===== config.mk =====
export PLATFORM = ihp-sg13g2
export DESIGN_NAME = ppl_wb_regfile_flat
export DESIGN_NICKNAME = d
export VERILOG_FILES = /design/src/rtl/ppl_pkg.sv /design/src/rtl/ppl_wb_regfile_if.sv /design/src/rtl/ppl_rf_readport.sv /design/src/rtl/ppl_wb_regfile.sv /design/src/flat_wrapper.sv
export SDC_FILE = /design/constraint.sdc
export NUM_CORES = 2
export LEC_CHECK = 0
export ABC_AREA = 0
export BUFFER_PORTS_ARGS = -buffer_cell sg13g2_buf_2
export CORE_MARGIN = 22
export CORE_UTILIZATION = 40
export CTS_CLUSTER_SIZE = 4
export DETAILED_ROUTE_END_ITERATION = 8
export HOLD_SLACK_MARGIN = 0.02
export SYNTH_ARGS = -nofsm -noshare
export SYNTH_HDL_FRONTEND = slang
export SYNTH_SLANG_ARGS = --single-unit

===== constraint.sdc =====
create_clock -name clk -period 46.6 [get_ports clk]
set_input_delay 0 -clock clk [delete_from_list [all_inputs] [get_ports clk]]
set_output_delay 0 -clock clk [all_outputs]
set_load 0.1 [all_outputs]

===== src/rtl/ppl_pkg.sv =====
// Shared pipeline package: default widths, the r0 index constant and the
// register-index / data-word typedefs used by the pipeline-register,
// forwarding and register-file blocks.
package ppl_pkg;

  localparam int PPL_DATA_W = 32;
  localparam int PPL_ADDR_W = 5;

  typedef logic [PPL_ADDR_W-1:0] reg_idx_t;
  typedef logic [PPL_DATA_W-1:0] word_t;

  localparam reg_idx_t REG_ZERO = 5'd0;

endpackage


===== src/rtl/ppl_wb_regfile_if.sv =====
// MEM/WB to register-file bundle plus the D-stage read ports.
//   master : pipeline side (drives W-stage bundle and read indices)
//   slave  : register file (drives read data and commit counter)
// Signals:
//   wWriteReg / wReg / wDataImm : W-stage write enable, index, data
//   dRs / dRt                   : D-stage read indices
//   dQa / dQb                   : D-stage read data
//   wbCount                     : committed non-r0 write counter
// Optional (PPL_RF_DEBUG_PORT_EN): dbgReg / dbgQ debug read port.
interface ppl_wb_regfile_if #(
  parameter int DATA_W = 32,
  parameter int ADDR_W = 5,
  parameter int CNT_W  = 32
);
  logic              wWriteReg;
  logic [ADDR_W-1:0] wReg;
  logic [DATA_W-1:0] wDataImm;
  logic [ADDR_W-1:0] dRs;
  logic [ADDR_W-1:0] dRt;
  logic [DATA_W-1:0] dQa;
  logic [DATA_W-1:0] dQb;
  logic [CNT_W-1:0]  wbCount;
`ifdef PPL_RF_DEBUG_PORT_EN
  logic [ADDR_W-1:0] dbgReg;
  logic [DATA_W-1:0] dbgQ;

  modport master (
    output wWriteReg, wReg, wDataImm, dRs, dRt, dbgReg,
    input  dQa, dQb, wbCount, dbgQ
  );
  modport slave (
    input  wWriteReg, wReg, wDataImm, dRs, dRt, dbgReg,
    output dQa, dQb, wbCount, dbgQ
  );
`else
  modport master (
    output wWriteReg, wReg, wDataImm, dRs, dRt,
    input  dQa, dQb, wbCount
  );
  modport slave (
    input  wWriteReg, wReg, wDataImm, dRs, dRt,
    output dQa, dQb, wbCount
  );
`endif
endinterface


===== src/rtl/ppl_rf_readport.sv =====
// One register-file read port: forces r0 to zero and, when BYPASS!=0,
// returns the in-flight W-stage data for a matching index.
// Ports:
//   i_idx      read index
//   i_row      array contents at i_idx
//   i_wr_en    W-stage write enable
//   i_wr_idx   W-stage destination index
//   i_wr_data  W-stage write-back data
//   o_q        read data (combinational)
module ppl_rf_readport #(
  parameter int DATA_W = 32,
  parameter int ADDR_W = 5,
  parameter int BYPASS = 1
) (
  input  logic [ADDR_W-1:0] i_idx,
  input  logic [DATA_W-1:0] i_row,
  input  logic              i_wr_en,
  input  logic [ADDR_W-1:0] i_wr_idx,
  input  logic [DATA_W-1:0] i_wr_data,
  output logic [DATA_W-1:0] o_q
);

  logic w_hit;

  // i_idx != 0 already implies the write index is non-zero on a hit.
  assign w_hit = (BYPASS != 0) && i_wr_en && (i_wr_idx == i_idx);

  always_comb begin
    o_q = i_row;
    if (i_idx == '0)
      o_q = '0;
    else if (w_hit)
      o_q = i_wr_data;
  end

endmodule


===== src/rtl/ppl_wb_regfile.sv =====
// Write-back end of the MEM/WB interface: commits the W-stage bundle into
// a 2**ADDR_W entry GPR file (r0 hard-wired to zero), serves the D-stage
// rs/rt reads with optional same-cycle W->D bypass, and counts committed
// non-r0 writes.
// Ports:
//   clk    pipeline clock, rising edge
//   reset  asynchronous active-high reset (clears array and counter)
//   bus    ppl_wb_regfile_if.slave (W-stage bundle, read ports, wbCount)
// Optional feature macro: PPL_RF_DEBUG_PORT_EN adds the dbgReg/dbgQ
// non-bypassed debug read port.
module ppl_wb_regfile
  import ppl_pkg::*;
#(
  parameter int DATA_W = PPL_DATA_W,
  parameter int ADDR_W = PPL_ADDR_W,
  parameter int CNT_W  = 32,
  parameter int BYPASS = 1
) (
  input  logic              clk,
  input  logic              reset,
  ppl_wb_regfile_if.slave   bus
);

  localparam int unsigned NREG = 2 ** ADDR_W;

  logic [DATA_W-1:0] r_mem [NREG];
  logic [CNT_W-1:0]  r_cnt;

  logic              w_commit;
  logic [DATA_W-1:0] w_qa;
  logic [DATA_W-1:0] w_qb;

  assign w_commit = bus.wWriteReg && (bus.wReg != '0);

  // Entry 0 is cleared on reset and never written, so the array itself
  // never holds a non-zero r0; the read ports force it regardless.
  always_ff @(posedge clk or posedge reset) begin
    if (reset) begin
      for (int unsigned i = 0; i < NREG; i++)
        r_mem[i] <= '0;
      r_cnt <= '0;
    end else if (w_commit) begin
      r_mem[bus.wReg] <= bus.wDataImm;
      r_cnt           <= r_cnt + CNT_W'(1);
    end
  end

  ppl_rf_readport #(.DATA_W(DATA_W), .ADDR_W(ADDR_W), .BYPASS(BYPASS)) u_rd_a (
    .i_idx     (bus.dRs),
    .i_row     (r_mem[bus.dRs]),
    .i_wr_en   (bus.wWriteReg),
    .i_wr_idx  (bus.wReg),
    .i_wr_data (bus.wDataImm),
    .o_q       (w_qa)
  );

  ppl_rf_readport #(.DATA_W(DATA_W), .ADDR_W(ADDR_W), .BYPASS(BYPASS)) u_rd_b (
    .i_idx     (bus.dRt),
    .i_row     (r_mem[bus.dRt]),
    .i_wr_en   (bus.wWriteReg),
    .i_wr_idx  (bus.wReg),
    .i_wr_data (bus.wDataImm),
    .o_q       (w_qb)
  );

  assign bus.dQa     = w_qa;
  assign bus.dQb     = w_qb;
  assign bus.wbCount = r_cnt;

`ifdef PPL_RF_DEBUG_PORT_EN
  logic [DATA_W-1:0] w_qdbg;

  ppl_rf_readport #(.DATA_W(DATA_W), .ADDR_W(ADDR_W), .BYPASS(0)) u_rd_dbg (
    .i_idx     (bus.dbgReg),
    .i_row     (r_mem[bus.dbgReg]),
    .i_wr_en   (bus.wWriteReg),
    .i_wr_idx  (bus.wReg),
    .i_wr_data (bus.wDataImm),
    .o_q       (w_qdbg)
  );

  assign bus.dbgQ = w_qdbg;
`endif

endmodule


===== src/flat_wrapper.sv =====
// flat-port wrapper written by rule: the top's interface ports become plain ports
module ppl_wb_regfile_flat import ppl_pkg::*;
#(
  parameter int DATA_W = PPL_DATA_W,
  parameter int ADDR_W = PPL_ADDR_W,
  parameter int CNT_W  = 32,
  parameter int BYPASS = 1
)
  (clk, reset, bus_wWriteReg, bus_wReg, bus_wDataImm, bus_dRs, bus_dRt, bus_dQa, bus_dQb, bus_wbCount);
  ppl_wb_regfile_if #(.DATA_W(DATA_W), .ADDR_W(ADDR_W), .CNT_W(CNT_W)) bus_i ();
  input  logic clk;
  input  logic reset;
  input wire logic [$bits(bus_i.wWriteReg)-1:0] bus_wWriteReg;
  input wire logic [$bits(bus_i.wReg)-1:0] bus_wReg;
  input wire logic [$bits(bus_i.wDataImm)-1:0] bus_wDataImm;
  input wire logic [$bits(bus_i.dRs)-1:0] bus_dRs;
  input wire logic [$bits(bus_i.dRt)-1:0] bus_dRt;
  output wire logic [$bits(bus_i.dQa)-1:0] bus_dQa;
  output wire logic [$bits(bus_i.dQb)-1:0] bus_dQb;
  output wire logic [$bits(bus_i.wbCount)-1:0] bus_wbCount;
  assign bus_i.wWriteReg = bus_wWriteReg;
  assign bus_i.wReg = bus_wReg;
  assign bus_i.wDataImm = bus_wDataImm;
  assign bus_i.dRs = bus_dRs;
  assign bus_i.dRt = bus_dRt;
  assign bus_dQa = bus_i.dQa;
  assign bus_dQb = bus_i.dQb;
  assign bus_wbCount = bus_i.wbCount;
  ppl_wb_regfile #(.DATA_W(DATA_W), .ADDR_W(ADDR_W), .CNT_W(CNT_W), .BYPASS(BYPASS)) u_core (.clk(clk), .reset(reset), .bus(bus_i));
endmodule

### Word-level counts from Yosys, hierarchy flattened

Index checks and enable logic that the tools add are counted.

* register bits: 1056
* bits in latches: 0
* bits in writable memories: 0
* bits in read-only memories: 0
* input bits: 50
* output and inout port bits: 96
* word-level logic and storage cells: 63
* memories: 0

* $add $sub $neg: 1
* multiply operators: 0
* divide/modulo/power cells: 0
* magnitude comparators: 4
* equality and inequality tests: 2
* shift-type cells: 0
* mux-type cells: 13
* bitwise logic cells: 3
* reductions and logical operators: 7

Operators by type and width (number)
* $bwmux W1024: 1
* $bmux W32 S5: 2
* $mux W32: 9
* $demux W32 S5: 1
* $add A32 B1 Y32 const B: 1
* $ge A6 B6 Y1 const B: 3
* $not A5 Y6: 3
* $eq A5 B5 Y1: 2
* $logic_not A5 Y1: 2
* $lt A6 B1 Y1 const B: 1
* $reduce_bool A5 Y1: 1
* $logic_and A1 B1 Y1: 4

### Logic depth before layout (Yosys ltp)

* depth in word-level cells: 6
* mapped depth: 10
* mapped depth without buffers: 5

### Hierarchy

Synthesis repeated with hierarchy kept, for this count alone.

* cell total of the unflattened synthesis: 4148
* area, all modules: 104785.8 um^2

By module, submodules not included
* ppl_wb_regfile: times used 1, cells an instance 3900, area an instance 102506.9 um^2, sequential area each 50164.5 um^2
* ppl_rf_readport: times used 2, cells an instance 124, area an instance 1139.4 um^2, sequential area each 0.0 um^2

### Worst setup path before layout

Ideal clock, no wire load.

* path kind: input to output
* start: input bus_dRt[2]
* end: output bus_dQb[31]
* data arrival time: 1730 ps
* data required time: 46600 ps
* slack: 44870 ps
* stages on the path: 7
* path buffers: 3
* cell sequence: buf_4 > buf_4 > buf_2 > mux4_1 > a22oi_1 > a21o_1 > a221oi_1

* word-level cells in the longest chain between the ends: 6
* elaborated cells on any way between the ends: 9
* those cells by class: eq/ne (1); mux (5); bitwise (1); reduce/logical (2)

Ends and longest elaborated chain
* start, declared: line flat_wrapper.sv:17 `input wire logic [$bits(bus_i.dRt)-1:0] bus_dRt;`
* $not A5 Y6 (not written as such): line ppl_wb_regfile.sv:59 `.i_row (r_mem[bus.dRt]),`
* $bmux W32 S5: line ppl_wb_regfile.sv:59
* $mux W32 (not written as such) (2 in a row): line ppl_wb_regfile.sv:59
* $mux W32: line ppl_rf_readport.sv:32 `else if (w_hit)`
* $mux W32 (*): line ppl_rf_readport.sv:30 `if (i_idx == '0)`
* end, declared: line flat_wrapper.sv:19 `output wire logic [$bits(bus_i.dQb)-1:0] bus_dQb;`

Mark *: on every way between the ends. The rest lies on a longest branch, timed or not. The select of a mux whose other input is x is not followed.

### Worst setup path after layout

* start: input bus_dRs[1]
* end: output bus_dQa[30]

* word-level cells in the longest chain between the ends: 6
* elaborated cells on any way between the ends: 9
* those cells by class: eq/ne (1); mux (5); bitwise (1); reduce/logical (2)

Ends and longest elaborated chain
* start, declared: line flat_wrapper.sv:16 `input wire logic [$bits(bus_i.dRs)-1:0] bus_dRs;`
* $not A5 Y6 (not written as such): line ppl_wb_regfile.sv:50 `.i_row (r_mem[bus.dRs]),`
* $bmux W32 S5: line ppl_wb_regfile.sv:50
* $mux W32 (not written as such) (2 in a row): line ppl_wb_regfile.sv:50
* $mux W32: line ppl_rf_readport.sv:32
* $mux W32 (*): line ppl_rf_readport.sv:30
* end, declared: line flat_wrapper.sv:18 `output wire logic [$bits(bus_i.dQa)-1:0] bus_dQa;`

Marked as above.

==> metrics.sh <==
GRT_ANTENNA_BEFORE_REPAIR=3
WORST-PATH-BUF-INV=5
TIMING.MAX_SLEW.REL_SLACK=0.1890
CP.REQUIRED_PS=46600
INITIAL_STANDARD_CELL_UTILIZATION_OF_THE_CORE=0.4024
DP_SLACK_PS=42950
CLOCK_TREE.ROOT_CELL='sg13g2_buf_16'
FLOORPLAN.CORE_AREA_UM2=253900
FIN_TOTAL_PWR_uW=3314
TRITONCTS_CLOCK_TREE='built'
VIA_PER_INST=8.248
MAX_SLEW.WORST_PIN.SLEW_PS=2034
REPORT.FINAL.SETUP_VIOL=0
ROUTE.METAL3.WL_UM=132200
PEAKVDDDROP_mV=0.4770
WORST_SETUP_PATH_END_KIND='output port'
DIE-HEIGHT_UM=549.4
SYNTH_TOP_AREA_FRAC=0.4910
TIMING.MAX_CAP.VIOLATIONS=0
CLOCK_LATENCY_OF_THE_LATER_CLOCKED_REGISTER_IN_THE_WORST_SKEW_PAIR_PS=430
DETAIL_ROUTE.WIRELENGTH.METAL2_UM=132800
GRT_SETUP_UNREPAIRED='no'
DRT_PASS1_ITERATIONS=5
SEQ_AREA_FRAC_SYNTH=0.4910
REGTOREGSETUPSLACK_PS=44950
LAYOUT-DRIVE-GT1-SHARE=0.09884
HTREE_NUM_LEVELS=6
TIMING.CRITICAL_PATH.SLOWEST_CELL_DELAY_PS=1600
SYNTH_NETS=4342
DRT_ITER0_DRC=3341
FMAX_GHz=0.2698
FANOUT_VIOLATIONS=1
YOSYS.AREA.TOP_TYPE='sg13g2_dfrbpq_1'
FLOORPLAN_ROW_COUNT=133
NETLIST_INSTANCES=4292
HPWLAFTERDP_UM=208700
SLOWEST_LIBRARY_CELL_ON_THE_WORST_PATH='sg13g2_nor4_1'
METAL4ROUTEDLENGTH_UM=19960
POWER.LEAKAGE_uW=9.480
FIN_UTIL=0.4684
PATH_MAX_FANOUT=8
DRV_SLEW=0
FP.DIEW_UM=549.4
GRT_MAX_DEGREE=17
SETUP_WS_PS=42890
SYNTHESIS.YOSYS.WARNINGS=1
REPORT.FINAL.HOLD_VIOL_COUNT=0
FIRST_PASS_GRT_WIRE_LENGTH_UM=395200
WORST_CLOCK_SKEW_PS=6.950
POST-ROUTE-PERIOD-UTIL=0.07953
WORST_EP_ARRIVAL_TIME_PS=3710
NUMBER_OF_GLOBAL_ROUTE_VIAS_BEFORE_REPAIR=42010
WIRELENGTH_UM=285600
TNS_PS=0
POST_CTS_RESIZE_COUNT=0
POST_SYNTH_INSTANCE_AREA_UM2=102200
DESIGN.PORTCOUNT=146
DIEAREA_UM2=301800
CTS-BUFFERS-INSERTED=337
DESIGN.FINAL.NETS=5070
DR_TOTAL_VIAS=41390
CLKSLEWWORSTSETUPHOLDPATHS_PS=20
YS_FF_LATCH=1024
CRITICAL_PATH_CELL_BY_CELL='buf_2, inv_1, nor4_1, buf_1, buf_1, a221oi_1, nand4_1, o21ai_1, buf_2'
POWER_DENSITY_nW_PER_UM2=27.87
AGGREGATE_GLOBAL_ROUTING_OVERFLOW=0
YOSYS-TOP-CELLS-AREA='sg13g2_dfrbpq_1, sg13g2_mux2_1, sg13g2_mux4_1, sg13g2_o21ai_1, sg13g2_buf_2'
TIMING_WORST_SETUP_PATH_TYPE='in2out'
NETLIST-CELL-TYPE-COUNT=37
HOLDCRITPATHCLASS='in2async'
WORSTSETUPSTARTPOINTTYPE='input port'
RUN_STATUS='finished with violations'
CLKSINKCOUNT=1024
N_ANTENNA_CELL=0
AREA.GROWTH.SYNTH_TO_FINAL_PCT=16.38
ANT_NETS=0
NETLIST_TOP_CELLS_COUNT='sg13g2_dfrbpq_1, sg13g2_mux2_1, sg13g2_mux4_1'
TAPS=0
YOSYS.CELL_COUNT.TOP_TYPE='sg13g2_dfrbpq_1'
DRT-WIRELENGTH-PER-CELL_UM=56.92
CTS_SETUP_BUFFERS=0
SYN-MEAN-INSTANCE-AREA_UM2=23.80
FINAL_GP_CONGESTION=0.5321
FAILED_CHECKS='fanout limit'
FAMILY_OF_CELLS_WITH_THE_GREATEST_SUMMED_DELAY_ON_THE_CRITICAL_PATH='simple AND/OR/NAND/NOR gates'
DRT_DRC_VIOLATIONS_LEFT=0
CLK_PATH_BUF_DEPTH=4
GRT_USAGE=0.1186
FINAL.MIN_CLOCK_PERIOD_PS=3706
TIMING.HOLD.WS_PS=152.8
SYNTHFLOPTYPE='sg13g2_dfrbpq_1'
PLACE.PORT_BUFFERS=145
==> per-stage QoR <==
stage	instances	cell area (um2)
detailed placement	4644	103000
finish	5018	118900
floorplan	4292	102200
global placement	4644	103000
CTS	5018	118900
global route	5018	118900
==> what timing repair did <==
item                                    CTS  global route
hold endpoints to repair                450             0
endpoints found under the setup margin    0             0
hold buffers                             37             0
==> placed cells by master (no fill, tap or decap), drive strengths merged, types with 10 or more instances in the layout <==
cell type    synthesis  routed
xor2                18      18
nand2b              97      97
or2                 10      10
inv                 64      64
xnor2               24      24
nand2              187     187
nor2b               17      17
nor4                43      43
mux2               994     994
nand4               42      42
mux4               416     416
nor2               237     237
nor3               107     107
dfrbpq            1024    1024
nand3               57      57
a21oi               19      19
a22oi               26      26
a221oi             115     115
dlygate4sd3          0      37
o21ai              230     230
buf                529    1218
==> registers in the layout, indices dropped and copies added (netlist names) <==
signal              flops
u_core.r_mem          992
u_core.bus.wbCount     32
==> layer usage <==
layer,up-vias,part of all wire,GRT usage
Metal1,18720,-,-
Metal2,20710,0.46,0.2687
Metal5,-,0.0027,0.0002001
Metal4,89,0.070,0.01381
Metal3,1875,0.46,0.1990
==> worst min-delay path: stages <==
cell and delay (ps):
sg13g2_buf_2 60, sg13g2_inv_1 140, sg13g2_buf_1 230
==> layout make-up <==
cell class	instances	area [um2]
timing repair buffer	918	7261
fill	13570	135000
clock buffer	337	15290
inverter	64	352.0
sequential	1024	50160
multi-input combinational	2675	45840
==> where the power goes <==
| part | internal (uW) | switching [uW] | total, uW |
|---|---|---|---|
| Clock | 1050 | 386 | 1440 |
| Combinational | 191 | 181 | 373 |
| Sequential | 1410 | 87.4 | 1500 |
==> path summary, 6_finish.rpt <==
| path | start | endpoint | depth (start not counted) |
|---|---|---|---|
| min | reset | u_core.r_mem[267] | 3 |
| min in group clk | bus_wDataImm[22] | u_core.r_mem[950] | 3 |
| max reg2reg | u_core.bus.wbCount[3] | u_core.bus.wbCount[21] | 6 |
| max in group asynchronous | reset | u_core.r_mem[378] | 10 |
| min reg2reg | u_core.bus.wbCount[31] | u_core.bus.wbCount[31] | 1 |
| max | bus_dRs[1] | bus_dQa[30] | 9 |
==> logic make-up after synthesis <==
kind of cell	Yosys count	share of synthesized area
AO/OA/AOI/OAI	393	0.04164
XOR/XNOR	42	0.005967
buffers and inverters	593	0.06029
flip-flops	1024	0.4910
AND/OR/NAND/NOR	830	0.06942
multiplexers	1410	0.3317
Power figures use the tool's default switching activity.
